This design was run with a modified .lib file in place of the original IHP SG13G2 PDK's. Gate delays, capacitances and power were changed (see the excerpt below), so these are not the results of the original IHP SG13G2. The PDK's .lef, .gds and wire RC files are unchanged.

$ cat src/rtl/startup_pkg.sv
// Shared types and helpers for the configuration-startup sequencer.
package startup_pkg;

  localparam int unsigned PhaseW = 3;

  typedef enum logic [PhaseW-1:0] {
    StIdle = 3'd0,
    StLock = 3'd1,
    StGts  = 3'd2,
    StGsr  = 3'd3,
    StDone = 3'd4,
    StEos  = 3'd5,
    StErr  = 3'd6
  } state_e;

  // Minimum counter width able to represent the largest cycle parameter.
  function automatic int unsigned req_cnt_w(input int unsigned gts_c, input int unsigned gsr_c,
                                            input int unsigned done_c, input int unsigned lock_t);
    int unsigned m;
    int unsigned w;
    m = gts_c;
    if (gsr_c > m) m = gsr_c;
    if (done_c > m) m = done_c;
    if (lock_t > m) m = lock_t;
    w = 1;
    while ((w < 32) && ((m >> w) != 0)) w++;
    return w;
  endfunction

endpackage

$ cat src/rtl/startup_phase_cnt.sv
// Clearable phase counter that saturates at a runtime limit and flags reaching it.
module startup_phase_cnt #(
  parameter int unsigned CNT_W = 8
) (
  input  logic             clk,
  input  logic             rst_n,
  input  logic             clr,
  input  logic             en,
  input  logic [CNT_W-1:0] limit,
  output logic             at_limit
);

  logic [CNT_W-1:0] cnt_q, cnt_d;

  assign at_limit = (cnt_q == limit);

  always_comb begin
    cnt_d = cnt_q;
    if (clr) begin
      cnt_d = '0;
    end else if (en && !at_limit && (cnt_q != {CNT_W{1'b1}})) begin
      cnt_d = cnt_q + CNT_W'(1);
    end
  end

  always_ff @(posedge clk) begin
    if (!rst_n) begin
      cnt_q <= '0;
    end else begin
      cnt_q <= cnt_d;
    end
  end

endmodule

$ cat src/rtl/startup_seq.sv
// Configuration-startup sequencer: waits for lock, releases GTS then GSR,
// raises DONE/EOS, then follows user GSR/GTS requests. Lock watchdog traps to error.
module startup_seq
  import startup_pkg::*;
#(
  parameter int unsigned N_LOCK       = 2,
  parameter int unsigned N_USR        = 1,
  parameter int unsigned GTS_CYCLES   = 4,
  parameter int unsigned GSR_CYCLES   = 3,
  parameter int unsigned DONE_CYCLES  = 2,
  parameter int unsigned LOCK_TIMEOUT = 16,
  parameter int unsigned CNT_W        = 8
) (
  input  logic              clk,
  input  logic              rst_n,
  input  logic              start,
  input  logic [N_LOCK-1:0] locked,
  input  logic [N_USR-1:0]  usr_done,
  input  logic              gsr_req,
  input  logic              gts_req,
  output logic              gts_out,
  output logic              gsr_out,
  output logic              done,
  output logic              eos,
  output logic [PhaseW-1:0] phase,
  output logic              timeout_err
);

  localparam int unsigned ReqW = req_cnt_w(GTS_CYCLES, GSR_CYCLES, DONE_CYCLES, LOCK_TIMEOUT);

  if (CNT_W < ReqW) begin : g_cnt_w_check
    $error("startup_seq: CNT_W too narrow for the cycle parameters");
  end
  if (N_LOCK < 1 || N_USR < 1 || GTS_CYCLES < 1 || GSR_CYCLES < 1 || DONE_CYCLES < 1)
  begin : g_param_check
    $error("startup_seq: illegal zero-sized parameter");
  end

  localparam logic [CNT_W-1:0] GtsLim  = CNT_W'(GTS_CYCLES - 1);
  localparam logic [CNT_W-1:0] GsrLim  = CNT_W'(GSR_CYCLES - 1);
  localparam logic [CNT_W-1:0] DoneLim = CNT_W'(DONE_CYCLES - 1);
  // With the watchdog disabled the lock limit is parked at all-ones and never acted on.
  localparam logic [CNT_W-1:0] LockLim =
      (LOCK_TIMEOUT == 0) ? {CNT_W{1'b1}} : CNT_W'(LOCK_TIMEOUT - 1);

  state_e state_q, state_d;
  logic   gts_q, gts_d;
  logic   gsr_q, gsr_d;
  logic   done_q, done_d;
  logic   eos_q, eos_d;
  logic   err_q, err_d;

  logic             cnt_clr;
  logic             cnt_en;
  logic [CNT_W-1:0] cnt_limit;
  logic             at_limit;

  startup_phase_cnt #(
    .CNT_W(CNT_W)
  ) u_phase_cnt (
    .clk     (clk),
    .rst_n   (rst_n),
    .clr     (cnt_clr),
    .en      (cnt_en),
    .limit   (cnt_limit),
    .at_limit(at_limit)
  );

  always_comb begin
    state_d   = state_q;
    gts_d     = gts_q;
    gsr_d     = gsr_q;
    done_d    = done_q;
    eos_d     = eos_q;
    err_d     = err_q;
    cnt_en    = 1'b0;
    cnt_limit = {CNT_W{1'b1}};

    unique case (state_q)
      StIdle: begin
        if (start) state_d = StLock;
      end
      StLock: begin
        cnt_en    = 1'b1;
        cnt_limit = LockLim;
        // Lock takes priority over a coincident watchdog expiry.
        if (&locked) begin
          state_d = StGts;
        end else if ((LOCK_TIMEOUT != 0) && at_limit) begin
          state_d = StErr;
          err_d   = 1'b1;
        end
      end
      StGts: begin
        cnt_en    = 1'b1;
        cnt_limit = GtsLim;
        if (at_limit) begin
          gts_d   = 1'b0;
          state_d = StGsr;
        end
      end
      StGsr: begin
        cnt_en    = 1'b1;
        cnt_limit = GsrLim;
        if (at_limit) begin
          gsr_d   = 1'b0;
          state_d = StDone;
        end
      end
      StDone: begin
        cnt_en    = 1'b1;
        cnt_limit = DoneLim;
        if (at_limit && (&usr_done)) begin
          done_d  = 1'b1;
          state_d = StEos;
        end
      end
      StEos: begin
        eos_d = 1'b1;
        gsr_d = gsr_req;
        gts_d = gts_req;
      end
      StErr: begin
        gts_d  = 1'b1;
        gsr_d  = 1'b1;
        done_d = 1'b0;
        eos_d  = 1'b0;
      end
      default: begin
        state_d = StIdle;
      end
    endcase

    cnt_clr = (state_d != state_q);
  end

  always_ff @(posedge clk) begin
    if (!rst_n) begin
      state_q <= StIdle;
      gts_q   <= 1'b1;
      gsr_q   <= 1'b1;
      done_q  <= 1'b0;
      eos_q   <= 1'b0;
      err_q   <= 1'b0;
    end else begin
      state_q <= state_d;
      gts_q   <= gts_d;
      gsr_q   <= gsr_d;
      done_q  <= done_d;
      eos_q   <= eos_d;
      err_q   <= err_d;
    end
  end

  assign gts_out     = gts_q;
  assign gsr_out     = gsr_q;
  assign done        = done_q;
  assign eos         = eos_q;
  assign phase       = state_q;
  assign timeout_err = err_q;

endmodule

$ cat config.mk
export PLATFORM = ihp-sg13g2
export DESIGN_NAME = startup_seq
export DESIGN_NICKNAME = d
export VERILOG_FILES = /design/src/rtl/startup_pkg.sv /design/src/rtl/startup_phase_cnt.sv /design/src/rtl/startup_seq.sv
export SDC_FILE = /design/constraint.sdc
export NUM_CORES = 1
export LEC_CHECK = 0
export ABC_AREA = 1
export BUFFER_PORTS_ARGS = -buffer_cell sg13g2_buf_2
export CORE_ASPECT_RATIO = 1.1
export CORE_MARGIN = 22
export CORE_UTILIZATION = 40
export DETAILED_ROUTE_END_ITERATION = 12
export LIB_FILES = /design/modified/sg13g2_stdcell_typ_1p20V_25C.lib
export PLACE_DENSITY = 0.59
export SETUP_SLACK_MARGIN = 0.4
export SLEW_MARGIN = 0
export SYNTH_ARGS = -nofsm -noshare
export SYNTH_HDL_FRONTEND = slang
export SYNTH_SLANG_ARGS = --single-unit
export TNS_END_PERCENT = 10
$ cat constraint.sdc
create_clock -name clk -period 1.02 [get_ports clk]
set_input_delay 0.102 -clock clk [delete_from_list [all_inputs] [get_ports clk]]
set_output_delay 0.102 -clock clk [all_outputs]
set_load 0.01 [all_outputs]
$ cat ihp-sg13g2_excerpts/config.mk
# From ihp-sg13g2/config.mk (excerpt)
# A value set with ?= is a default, which the design's own settings replace.
export DONT_USE_CELLS += \
sg13g2_lgcp_1 \
sg13g2_sighold \
sg13g2_slgcp_1 \
sg13g2_dfrbp_2
export IO_PLACER_V ?= Metal2
export IO_PLACER_H ?= Metal3
export MIN_ROUTING_LAYER    ?= Metal2
export MAX_ROUTING_LAYER    ?= Metal5
$ cat ihp-sg13g2_excerpts/tech.lef
# From ihp-sg13g2/lef/sg13g2_tech.lef (excerpt)
LAYER Metal1
  TYPE ROUTING ;
  DIRECTION HORIZONTAL ;
  PITCH 0.42 ;
  WIDTH 0.16 ;
END Metal1
LAYER Metal2
  TYPE ROUTING ;
  DIRECTION VERTICAL ;
  PITCH 0.48 ;
  WIDTH 0.20 ;
END Metal2
LAYER Metal3
  TYPE ROUTING ;
  DIRECTION HORIZONTAL ;
  PITCH 0.42 ;
  WIDTH 0.20 ;
END Metal3
LAYER Metal4
  TYPE ROUTING ;
  DIRECTION VERTICAL ;
  PITCH 0.48 ;
  WIDTH 0.20 ;
END Metal4
LAYER Metal5
  TYPE ROUTING ;
  DIRECTION HORIZONTAL ;
  PITCH 0.42 ;
  WIDTH 0.20 ;
END Metal5
# From ihp-sg13g2/lef/sg13g2_stdcell.lef (excerpt)
SITE CoreSite
  CLASS CORE ;
  SIZE 0.48 BY 3.78 ;
END CoreSite
$ cat ihp-sg13g2_excerpts/setRC.tcl
# From ihp-sg13g2/setRC.tcl (excerpt)
# Resistance in kohm and capacitance in pF, per um of wire. Final timing uses extracted values instead.
set_layer_rc -layer Metal2 -resistance 2.53519E-03 -capacitance 1.69121E-04
set_layer_rc -layer Metal3 -resistance 1.54329E-03 -capacitance 1.82832E-04
set_layer_rc -layer Metal4 -resistance 6.31424E-04 -capacitance 1.66454E-04
set_layer_rc -layer Metal5 -resistance 6.84051E-04 -capacitance 8.57431E-05
set_wire_rc -signal -resistance 2.07259E-03 -capacitance 1.73072E-04
set_wire_rc -clock -resistance 2.48603E-03 -capacitance 1.44812E-04
$ cat ihp-sg13g2_excerpts/modified/cells.lib
/* Modified .lib (not the original IHP SG13G2 values) */
/* Excerpt of the modified library that the flow read. It holds, for a selection of cell families,
   the type with the most total area after synthesis of the first run. It also covers part of the
   worst setup path after synthesis of the first run. Delay tables are given for some arcs of that
   path, cut to the rows and columns near its slews and loads. Of an arc's conditions, only those
   that set its delay on the path are kept. The other tables are samples, cut to their first index
   points. Everything else is left out. */
/* /design/modified/sg13g2_stdcell_typ_1p20V_25C.lib (modified) */
library (sg13g2_stdcell_typ_1p20V_25C) {
  delay_model : table_lookup;
  capacitive_load_unit (1,pf);
  leakage_power_unit : "1pW";
  time_unit : "1ns";
  voltage_unit : "1V";
  nom_voltage : 1.2;
  power_lut_template (POWER_7x7ds1) {
    variable_1 : input_transition_time;
    variable_2 : total_output_net_capacitance;
  }
  lu_table_template (TIMING_DELAY_7x7ds1) {
    variable_1 : input_net_transition;
    variable_2 : total_output_net_capacitance;
  }
  power_lut_template (passive_POWER_7x1ds1) {
    variable_1 : input_transition_time;
  }
  cell (sg13g2_a21oi_1) {
    area : 9.072;
    cell_leakage_power : 78.9891;
    pin (Y) {
      direction : "output";
      function : "!((A1*A2)+B1)";
      max_capacitance : 0.3;
      timing () {
        related_pin : "A1";
        timing_sense : negative_unate;
        timing_type : combinational;
        cell_rise (TIMING_DELAY_7x7ds1) {
          index_1 ("0.0186, 0.0966");
          index_2 ("0.001, 0.0234, 0.039");
          values ( \
            "0.0309607, 0.117944, 0.177366", \
            "0.0479475, 0.139367, 0.199069" \
          );
        }
      }
      internal_power () {
        related_pin : "B1";
        rise_power (POWER_7x7ds1) {
          index_1 ("0.0186, 0.0966");
          index_2 ("0.001, 0.0234, 0.039");
          values ( \
            "0.00154335, 0.00185128, 0.00182287", \
            "0.00150244, 0.00168001, 0.00171306" \
          );
        }
      }
    }
    pin (A1) {
      direction : "input";
      capacitance : 0.00304406;
      rise_capacitance : 0.00301578;
      fall_capacitance : 0.00307234;
    }
    pin (A2) {
      direction : "input";
      capacitance : 0.00307998;
      rise_capacitance : 0.00312678;
      fall_capacitance : 0.00303319;
    }
    pin (B1) {
      direction : "input";
      capacitance : 0.00290707;
      rise_capacitance : 0.00297829;
      fall_capacitance : 0.00283587;
    }
  }
  cell (sg13g2_buf_4) {
    area : 14.5152;
    cell_leakage_power : 253.015;
    pin (X) {
      direction : "output";
      function : "A";
      max_capacitance : 1.2;
      timing () {
        related_pin : "A";
        timing_sense : positive_unate;
        timing_type : combinational;
        cell_rise (TIMING_DELAY_7x7ds1) {
          index_1 ("0.0186, 0.0966, 0.174");
          index_2 ("0.001, 0.0936");
          values ( \
            "0.0396831, 0.0820243", \
            "0.0630347, 0.106038", \
            "0.0795586, 0.123947" \
          );
        }
      }
    }
    pin (A) {
      direction : "input";
      capacitance : 0.00281363;
      rise_capacitance : 0.00293299;
      fall_capacitance : 0.00269428;
    }
  }
  cell (sg13g2_dfrbpq_1) {
    area : 48.9888;
    cell_leakage_power : 331.835;
    pin (Q) {
      direction : "output";
      function : "IQ";
      max_capacitance : 0.3;
      timing () {
        related_pin : "CLK";
        timing_sense : non_unate;
        timing_type : rising_edge;
        cell_rise (TIMING_DELAY_7x7ds1) {
          index_1 ("0.0186, 0.0966, 0.174");
          index_2 ("0.039, 0.0648");
          values ( \
            "0.270169, 0.343477", \
            "0.309197, 0.382139", \
            "0.335244, 0.408175" \
          );
        }
      }
    }
    pin (CLK) {
      direction : "input";
      capacitance : 0.00218805;
      rise_capacitance : 0.00234579;
      fall_capacitance : 0.00200402;
      internal_power () {
        rise_power (passive_POWER_7x1ds1) {
          index_1 ("0.0186, 0.0966, 0.174");
          values ( \
            "0.00850604, 0.00820859, 0.00822891" \
          );
        }
      }
    }
    pin (D) {
      direction : "input";
      capacitance : 0.0011215;
      rise_capacitance : 0.00111353;
      fall_capacitance : 0.00112948;
    }
    pin (RESET_B) {
      direction : "input";
      capacitance : 0.00401846;
      rise_capacitance : 0.00402631;
      fall_capacitance : 0.00401192;
    }
    ff (IQ,IQN) {
      clear : "RESET_B'";
      clocked_on : "CLK";
      next_state : "D";
    }
  }
  cell (sg13g2_inv_1) {
    area : 5.4432;
    cell_leakage_power : 54.8128;
    pin (Y) {
      direction : "output";
      function : "!(A)";
      max_capacitance : 0.3;
    }
    pin (A) {
      direction : "input";
      capacitance : 0.00289612;
      rise_capacitance : 0.00294839;
      fall_capacitance : 0.00284387;
    }
  }
  cell (sg13g2_inv_8) {
    area : 18.144;
    pin (Y) {
      direction : "output";
      function : "!(A)";
      max_capacitance : 2.4;
      timing () {
        related_pin : "A";
        timing_sense : negative_unate;
        timing_type : combinational;
        cell_fall (TIMING_DELAY_7x7ds1) {
          index_1 ("0.0966, 0.174, 0.3294");
          index_2 ("0.001, 0.1872");
          values ( \
            "0.0282872, 0.107276", \
            "0.0352349, 0.138167", \
            "0.0438816, 0.184377" \
          );
        }
      }
    }
    pin (A) {
      direction : "input";
      capacitance : 0.0226752;
      rise_capacitance : 0.0230806;
      fall_capacitance : 0.0222698;
    }
  }
  cell (sg13g2_nand2_1) {
    area : 7.2576;
    cell_leakage_power : 45.4975;
    pin (Y) {
      direction : "output";
      function : "!(A*B)";
      max_capacitance : 0.3;
      timing () {
        related_pin : "A";
        timing_sense : negative_unate;
        timing_type : combinational;
        cell_rise (TIMING_DELAY_7x7ds1) {
          index_1 ("0.0186, 0.0966");
          index_2 ("0.001, 0.0234, 0.039");
          values ( \
            "0.0190831, 0.0729627, 0.109281", \
            "0.0367127, 0.108791, 0.146404" \
          );
        }
      }
    }
    pin (A) {
      direction : "input";
      capacitance : 0.00291479;
      rise_capacitance : 0.00295692;
      fall_capacitance : 0.00287266;
    }
    pin (B) {
      direction : "input";
      capacitance : 0.0030079;
      rise_capacitance : 0.00312699;
      fall_capacitance : 0.0028888;
    }
  }
  cell (sg13g2_nor2_1) {
    area : 7.2576;
    cell_leakage_power : 67.168;
    pin (Y) {
      direction : "output";
      function : "!(A+B)";
      max_capacitance : 0.3;
      timing () {
        related_pin : "B";
        timing_sense : negative_unate;
        timing_type : combinational;
        cell_fall (TIMING_DELAY_7x7ds1) {
          index_1 ("0.0186, 0.0966, 0.174");
          index_2 ("0.001, 0.0234");
          values ( \
            "0.0125051, 0.0420321", \
            "0.024622, 0.0682752", \
            "0.0310899, 0.0878695" \
          );
        }
      }
      internal_power () {
        related_pin : "B";
        rise_power (POWER_7x7ds1) {
          index_1 ("0.0186, 0.0966, 0.174");
          index_2 ("0.001, 0.0234");
          values ( \
            "0.0019538, 0.00231924", \
            "0.00188083, 0.00209769", \
            "0.00201561, 0.00207834" \
          );
        }
      }
    }
    pin (A) {
      direction : "input";
      capacitance : 0.00261498;
      rise_capacitance : 0.00259047;
      fall_capacitance : 0.00263949;
    }
    pin (B) {
      direction : "input";
      capacitance : 0.00251039;
      rise_capacitance : 0.00257378;
      fall_capacitance : 0.00244699;
    }
  }
  cell (sg13g2_nor3_2) {
    area : 16.3296;
    pin (Y) {
      direction : "output";
      function : "!(A+B+C)";
      max_capacitance : 0.6;
      timing () {
        related_pin : "C";
        timing_sense : negative_unate;
        timing_type : combinational;
        cell_rise (TIMING_DELAY_7x7ds1) {
          index_1 ("0.0186, 0.0966");
          index_2 ("0.001, 0.0468");
          values ( \
            "0.0263898, 0.14451", \
            "0.0396306, 0.161218" \
          );
        }
      }
    }
    pin (A) {
      direction : "input";
      capacitance : 0.00495333;
      rise_capacitance : 0.00489676;
      fall_capacitance : 0.0050099;
    }
    pin (B) {
      direction : "input";
      capacitance : 0.00494655;
      rise_capacitance : 0.00494513;
      fall_capacitance : 0.00494796;
    }
    pin (C) {
      direction : "input";
      capacitance : 0.00479179;
      rise_capacitance : 0.00493911;
      fall_capacitance : 0.00464446;
    }
  }
  cell (sg13g2_o21ai_1) {
    area : 9.072;
    cell_leakage_power : 77.2504;
    pin (Y) {
      direction : "output";
      function : "!((A1+A2)*B1)";
      max_capacitance : 0.3;
      timing () {
        related_pin : "B1";
        timing_sense : negative_unate;
        timing_type : combinational;
        when : "(!A1 * A2)";
        cell_rise (TIMING_DELAY_7x7ds1) {
          index_1 ("0.0186, 0.0966");
          index_2 ("0.001, 0.0234");
          values ( \
            "0.0152026, 0.0602405", \
            "0.0289954, 0.0854085" \
          );
        }
      }
    }
    pin (A1) {
      direction : "input";
      capacitance : 0.00323669;
      rise_capacitance : 0.00332561;
      fall_capacitance : 0.00314776;
    }
    pin (A2) {
      direction : "input";
      capacitance : 0.00320698;
      rise_capacitance : 0.00338644;
      fall_capacitance : 0.00302751;
    }
    pin (B1) {
      direction : "input";
      capacitance : 0.00308124;
      rise_capacitance : 0.00316764;
      fall_capacitance : 0.00299485;
    }
  }
  cell (sg13g2_tiehi) {
    area : 7.2576;
    cell_leakage_power : 55.1628;
    pin (L_HI) {
      direction : "output";
      function : "1";
    }
  }
  cell (sg13g2_xnor2_1) {
    area : 14.5152;
    cell_leakage_power : 128.546;
    pin (Y) {
      direction : "output";
      function : "!(A^B)";
      max_capacitance : 0.3;
      timing () {
        related_pin : "B";
        timing_sense : non_unate;
        timing_type : combinational;
        cell_fall (TIMING_DELAY_7x7ds1) {
          index_1 ("0.0186, 0.0966, 0.174");
          index_2 ("0.001, 0.0234");
          values ( \
            "0.0304551, 0.100044", \
            "0.0492973, 0.126704", \
            "0.0608257, 0.149418" \
          );
        }
      }
    }
    pin (A) {
      direction : "input";
      capacitance : 0.00466609;
      rise_capacitance : 0.00469363;
      fall_capacitance : 0.00463854;
    }
    pin (B) {
      direction : "input";
      capacitance : 0.0042233;
      rise_capacitance : 0.00424098;
      fall_capacitance : 0.00420562;
    }
  }
}
# results with the modified .lib
# The excerpt's cells in the synthesized netlist of the first run
synth_cell_usage:
  columns: ["cell_type", "n", "total_area_um2"]
  rows:
  - ["dfrbpq_1", 16, 783.8]
  - ["nor2_1", 33, 239.5]
  - ["nor3_2", 14, 228.6]
  - ["a21oi_1", 12, 108.9]
  - ["nand2_1", 14, 101.6]
  - ["xnor2_1", 7, 101.6]
  - ["inv_1", 14, 76.2]
  - ["o21ai_1", 6, 54.4]
  - ["inv_8", 1, 18.1]
  - ["buf_4", 1, 14.5]
  - ["tiehi", 1, 7.3]
  - ["types not in the excerpt (9)", 29, 292.1]
  - ["total", 148, 2026.7]

# Cell delays on the worst setup path before layout of the first run
# OpenSTA, ideal clock, no wires.
synth_path_start:
  kind: "reg-to-reg"
  launch_clk_at_ns: 0.0000
synth_path_arcs:
  columns: ["cell_type", "pins", "edges", "input_transition_ns", "fanout", "load_pF", "arc_delay_ns"]
  rows:
  - ["dfrbpq_1", "CLK to Q", "rise to rise", 0.0000, 7, 0.0505, 0.2936]
  - ["inv_8", "A to Y", "rise to fall", 0.2159, 7, 0.0201, 0.0492]
  - ["nor3_2", "C to Y", "fall to rise", 0.0377, 4, 0.0131, 0.0610]
  - ["nor2_2", "B to Y", "rise to fall", 0.0723, 5, 0.0174, 0.0362]
  - ["nor3_2", "C to Y", "fall to rise", 0.0252, 1, 0.0050, 0.0377]
  - ["nor2_2", "A to Y", "rise to fall", 0.0391, 3, 0.0147, 0.0282]
  - ["nor3_2", "C to Y", "fall to rise", 0.0212, 5, 0.0161, 0.0659]
  - ["nor2_1", "B to Y", "rise to fall", 0.0776, 1, 0.0030, 0.0252]
  - ["o21ai_1", "B1 to Y", "fall to rise", 0.0162, 4, 0.0106, 0.0340]
  - ["buf_4", "A to X", "rise to rise", 0.0822, 10, 0.0307, 0.0725]
  - ["xnor2_1", "B to Y", "rise to fall", 0.0277, 1, 0.0050, 0.0451]
  - ["nor3_2", "B to Y", "fall to rise", 0.0383, 1, 0.0011, 0.0407]
synth_capture:
  t_arrival_ns: 0.7892
  required_ns: 0.8997
  setup_slack_ns: 0.1105

# results with the modified .lib
==> results of run 1 <==
## how the worst min path moves through the flow
stage	from	to
floorplan	gts_req	gts_out
global placement	gts_req	gts_out
detailed placement	gts_req	gts_out
CTS	gts_req	gts_out
global route	gts_req	gts_out
finish	gts_req	gts_out
## metrics by stage
stage | hold slack, ns | utilization [%] | power, mW | std cells
floorplan | 0.193 | - | 0.785 | 163
global placement | 0.240 | 47.1 | 0.828 | 181
detailed placement | 0.240 | 47.1 | 0.829 | 181
CTS | 0.135 | 53.8 | 1.20 | 211
global route | 0.138 | 55.2 | 1.27 | 214
finish | 0.139 | 55.2 | 1.20 | 214
## layout by cell type, fill, tap and decap left out, types with 7 or more instances in the layout
| cell type | instances |
|---|---|
| tiehi | 16 |
| a21oi_1 | 11 |
| nor2_1 | 31 |
| nor2_2 | 9 |
| xnor2_1 | 7 |
| nand2_1 | 13 |
| buf_2 | 21 |
| dfrbpq_1 | 7 |
| inv_1 | 13 |
| dfrbpq_2 | 9 |
| buf_1 | 23 |
| nor3_2 | 17 |
## what timing repair did
action                     in CTS  in global routing
setup endpoints to repair      15                 16
setup buffers                  24                  3
pin swaps                       9                  6
resized for setup              12                 11
## area by class of cell
cell class                 instances  area (um^2)
sequential                        16          800
inverter                          17          111
fill                             286         2180
multi-input combinational        112         1140
clock buffer                       6         79.8
tie                               16          116
timing repair buffer              47          435
## metal layers
layer	routed length [um]	GRT usage [%]
Metal2	2090	11.3
Metal3	1810	7.24
Metal4	156	0.219
Metal5	0	0
## state kept, by name, summed over array words and instances (netlist names)
register / count
done: 1
eos: 1
gsr_out: 1
gts_out: 1
phase: 3
timeout_err: 1
u_phase_cnt.cnt_q: 8
## power by group through the flow
stage / logic, mW / registers (mW) / clock network, mW
6_report: 0.219 / 0.669 / 0.312
2_1_floorplan: 0.110 / 0.675 / 0
3_3_place_gp: 0.152 / 0.676 / 0
3_5_place_dp: 0.153 / 0.676 / 0
4_1_cts: 0.201 / 0.668 / 0.332
5_1_grt: 0.245 / 0.671 / 0.352
## critical path: stages (launching register included)
cell and delay, ns:
dfrbpq_2 0.19, buf_1 0.04, inv_2 0.04, nor3_2 0.02
buf_1 0.05, nor3_2 0.06, nor2_2 0.02, nor3_2 0.07
nor2_1 0.03, nor2_2 0.05, inv_2 0.03, nor3_2 0.05
nor2_2 0.02, buf_2 0.05, nor3_2 0.03
## logic make-up after synthesis
| kind of cell | share of synthesized area, % |
|---|---|
| buffers and inverters | 6.45 |
| other | 0.358 |
| AO/OA/AOI/OAI | 8.77 |
| AND/OR/NAND/NOR | 40.0 |
| XOR/XNOR | 5.73 |
| flip-flops | 38.7 |
==> impl_metrics.toml, run 1 <==
[power]
peakVddDrop_mv = 6.04
netSwitchingPower_uw = 259
p_seq_share_pct = 55.8
p_leak_nw = 133
clkPwrFrac_pct = 26.0
powerDensity_mw_per_mm2 = 447
power_frac_comb_pct = 18.2
swShare_pct = 21.6
p_int_uw = 941

[yosys]
synthTopCellsByCount = "nor2_1 (33), dfrbpq_1 (16), inv_1 (14), nand2_1 (14), nor3_2 (14)"
synth-seq-cells = 16
yosysTopAreaCellShare_pct = 38.7
synth_area_leaders = "dfrbpq_1 (39%), nor2_1 (12%), nor3_2 (11%), a21oi_1 (5.4%), nand2_1 (5.0%)"
ys_types = 20
yosysSeqAreaShare_pct = 38.7
synthCells = 148
syn_area_mm2 = 0.00203
synth_most_common_cell = "nor2_1"
synth_top_area_cell = "dfrbpq_1"
synthFlopType = "dfrbpq_1"
avgSynthCellArea_um2 = 13.7
yosysWarnings = 1

[sta]
drv_fanout = 0
maxSlewHeadroom_pct = 93.4
setup_ws_ns = 0.134
fin_crit_sh_pct = 86.9
hold_viol = 0
drv_slew = 0
finalSetupViolCount = 0
rsz0062_at_grt = "true"
tightest_slew_ns = 0.164
fmax_mhz = 1130
final.setup_skew_ns = 0.00271
final.setup.tns_ns = 0
period_minus_slack_ns = 0.886

[routing]
via_count = 1108
drcViolationCount = 0
drt_iter0_markers = 40
postRouteAntennaNets = 0
viasPerCell = 5.18
drt_pass1_iterations = 4
routedWlPerCell_um = 18.9
finalWirelength_mm = 4.05

[finish]
final_cell_area_mm2 = 0.00269
insertedDiodeCount = 0
nets = 223
syn_to_final_growth_pct = 32.5
drive_gt1_share_pct = 35.0

[global_route]
antenna_found_initial = 0
grt_pass1_wl_mm = 6.51
groute.usage.overall_pct = 4.55
grt_max_degree = 9
globalRouteOverflowTotal = 0
grt_pass1_vias = 1133

[worst_setup_path]
worstReg2RegStart = "phase[0]"
critPathCapture = "u_phase_cnt.cnt_q[1]"
reg2reg_slack_ns = 0.13
start_kind = "flop"
path_max_fanout = 4
reg2reg_to = "u_phase_cnt.cnt_q[1]"
end_kind = "flop"
arrival_ns = 0.86
crit_required_ns = 0.99
critical_path_class = "flop to flop"
reg2reg_depth = 14
cp-startpoint = "phase[0]"

[floorplanning]
num_rows = 19
die_height_um = 119
start_util_pct = 41.7
taps = 0
core_area_mm2 = 0.00486
die_area_mm2 = 0.0133
die_w_um = 112
io_pins = 16

[place]
gp_congestion = 0.484
dpl.hpwl_mm = 2.86
port_buffers = 15
post-place-ws_ns = 0.0386
placed_area_mm2 = 0.00229

[clocking]
cts_hold_buf = 0
clockBufferDepth = 2
clk_pin_slew_worst_paths_ns = 0.02
tritoncts = "built"
htreeDepth = 2
clkSinkCount = 16
cts-root-buf = "buf_4"
clock_latency_ns = 0.10
cts_buffers = 5

[outcome]
status = "completed"

[min_path]
min_path_cells = 3
min_path_type = "input pin to flop"

[run]
cap_violations = 0
Note: power is estimated with default switching activity, not from simulation.
==> inputs of run 2 (changes only) <==
--- a/config.mk
+++ b/config.mk
@@ -13,7 +13,6 @@
 export DETAILED_ROUTE_END_ITERATION = 12
 export LIB_FILES = /design/modified/sg13g2_stdcell_typ_1p20V_25C.lib
 export PLACE_DENSITY = 0.59
-export SETUP_SLACK_MARGIN = 0.4
 export SLEW_MARGIN = 0
 export SYNTH_ARGS = -nofsm -noshare
 export SYNTH_HDL_FRONTEND = slang
# results with the modified .lib
==> impl_metrics.toml, run 2 (synthesis gave the netlist of run 1 again) <==
[routing]
finalWirelength_mm = 3.49
drt_pass1_iterations = 4
wl_metal4_um = 52
postRouteAntennaNets = 0
routedWlPerCell_um = 18.1
viasPerCell = 5.13
via_count = 991
wl_metal3_mm = 1.62
wl_metal2_mm = 1.82
drcViolationCount = 0
drt_iter0_markers = 25

[global_route]
globalRouteOverflowTotal = 0
grt_pass1_wl_mm = 5.70
antenna_found_initial = 0
groute.usage.overall_pct = 3.91
grt_max_degree = 9
grt_pass1_vias = 1046

[place]
gp_congestion = 0.478
placed_area_mm2 = 0.00234
port_buffers = 15
dpl.cell_count = 188
dpl.hpwl_mm = 2.86

[floorplanning]
start_util_pct = 41.7
core_area_mm2 = 0.00486
die_w_um = 112
die_area_mm2 = 0.0133
taps = 0
die_height_um = 119
num_rows = 19
io_pins = 16

[sta]
hold_slack_ns = 0.146
fin_crit_sh_pct = 91.3
period_minus_slack_ns = 0.931
drv_fanout = 0
final.setup.tns_ns = 0
finalSetupViolCount = 0
tightest_slew_ns = 0.144
final.setup_skew_ns = 0.00247
maxSlewHeadroom_pct = 94.3
rsz0062_at_grt = "false"
fmax_mhz = 1070
drv_slew = 0
hold_viol = 0

[worst_setup_path]
slowest_delay_ns = 0.22
path_max_fanout = 5
arrival_ns = 0.90
critical_path_class = "flop to flop"
path_cells = "buf_2 -> nor2_1 -> nor2_2 -> nor2_1 -> nor2_1 -> nor2_2 -> nor3_2 -> buf_1 -> nor2_1 -> o21ai_1 -> buf_1 -> xnor2_1 -> nor3_2"
cp_top_family = "simple AND/OR/NAND/NOR gates"
end_kind = "flop"
crit_required_ns = 0.99
cpMostUsedCell = "nor2_1"
cp.buffers_inverters = 3
start_kind = "flop"
cp_slowest_cell = "dfrbpq_2"

[power]
finalPower_mw = 1.14
p_leak_nw = 144
powerDensity_mw_per_mm2 = 469
peakVddDrop_mv = 3.41

[finish]
largest_reg_flops = 8
syn_to_final_growth_pct = 19.4
insertedDiodeCount = 0
nets = 203
largest_register = "u_phase_cnt.cnt_q"
drive_gt1_share_pct = 28.0
final_cells = 193
final_cell_mix = "nor2_1 (33), buf_2 (18), tiehi (16)"
final_cell_area_mm2 = 0.00242
fillers = 299
final_common_cell = "nor2_1"

[min_path]
min_path_type = "input pin to flop"

[clocking]
clk_pin_slew_worst_paths_ns = 0.02
clockBufferDepth = 2
clock_latency_ns = 0.09
tritoncts = "built"
htreeDepth = 2
cts_hold_buf = 0
cts_buffers = 5
clkSinkCount = 16
cts-root-buf = "buf_4"

[outcome]
status = "completed"

[run]
cap_violations = 0
==> run 2: changes by cell type in the layout (fill, tap and decap cells not counted), moves of 2 or more <==
cell	change
buf_2	-3
buf_1	-14
nor2_2	-2
nor3_2	-3
nor2_1	+2
dfrbpq_2	-6
nor3_1	+3
dfrbpq_1	+6
buf_8	-3
==> run 2: final timing paths <==
check        cells past startpoint              endpoint   startpoint  slack, ns
max                             13  u_phase_cnt.cnt_q[0]     phase[2]       0.09
min                              3               gts_out      gts_req       0.15
max reg2reg                     13  u_phase_cnt.cnt_q[0]     phase[2]       0.09
min reg2reg                      2           timeout_err  timeout_err       0.25
==> run 2: what timing repair did <==
item,4_1_cts,5_1_grt
endpoints found under the setup margin,0,7
gates resized for setup,0,4
endpoints found under the hold margin,0,0
setup buffers,0,0
==> run 2: where the power goes <==
group / total, mW / switching, mW / internal, mW
Combinational: 0.167 / 0.105 / 0.0617
Clock: 0.297 / 0.123 / 0.174
Sequential: 0.671 / 0.0113 / 0.660
Total: 1.14 / 0.240 / 0.896
==> run 2: per-layer routing <==
metal / GRT usage (%) / vias to the layer above / part of all wire [%]
Metal5: 0 / - / 0
Metal1: - / 563 / -
Metal4: 0 / 0 / 1.5
Metal3: 6.67 / 11 / 46
Metal2: 9.27 / 417 / 52
==> run 2: area by class of cell <==
class | count | area, um^2 | share of cell area, %
Sequential cell | 16 | 789 | 32.6
Multi-Input combinational cell | 112 | 1100 | 45.7
Tie cell | 16 | 116 | 4.80
Timing Repair Buffer | 27 | 229 | 9.45
Clock buffer | 5 | 72.6 | 3.00
Inverter | 17 | 109 | 4.50
==> run 2: tightest hold or removal path, stage by stage <==
cell and delay [ns]:
buf_2 0.03, a21oi_1 0.04, o21ai_1 0.03
==> run 2: through the flow <==
stage	utilization [%]	worst slack [ns]
final	49.8	0.0892
after global routing	49.8	0.0156
after CTS	49.6	0.0434
after detailed placement	48.2	0.0468
after global placement	48.2	0.0591
after floorplan	-	0.110
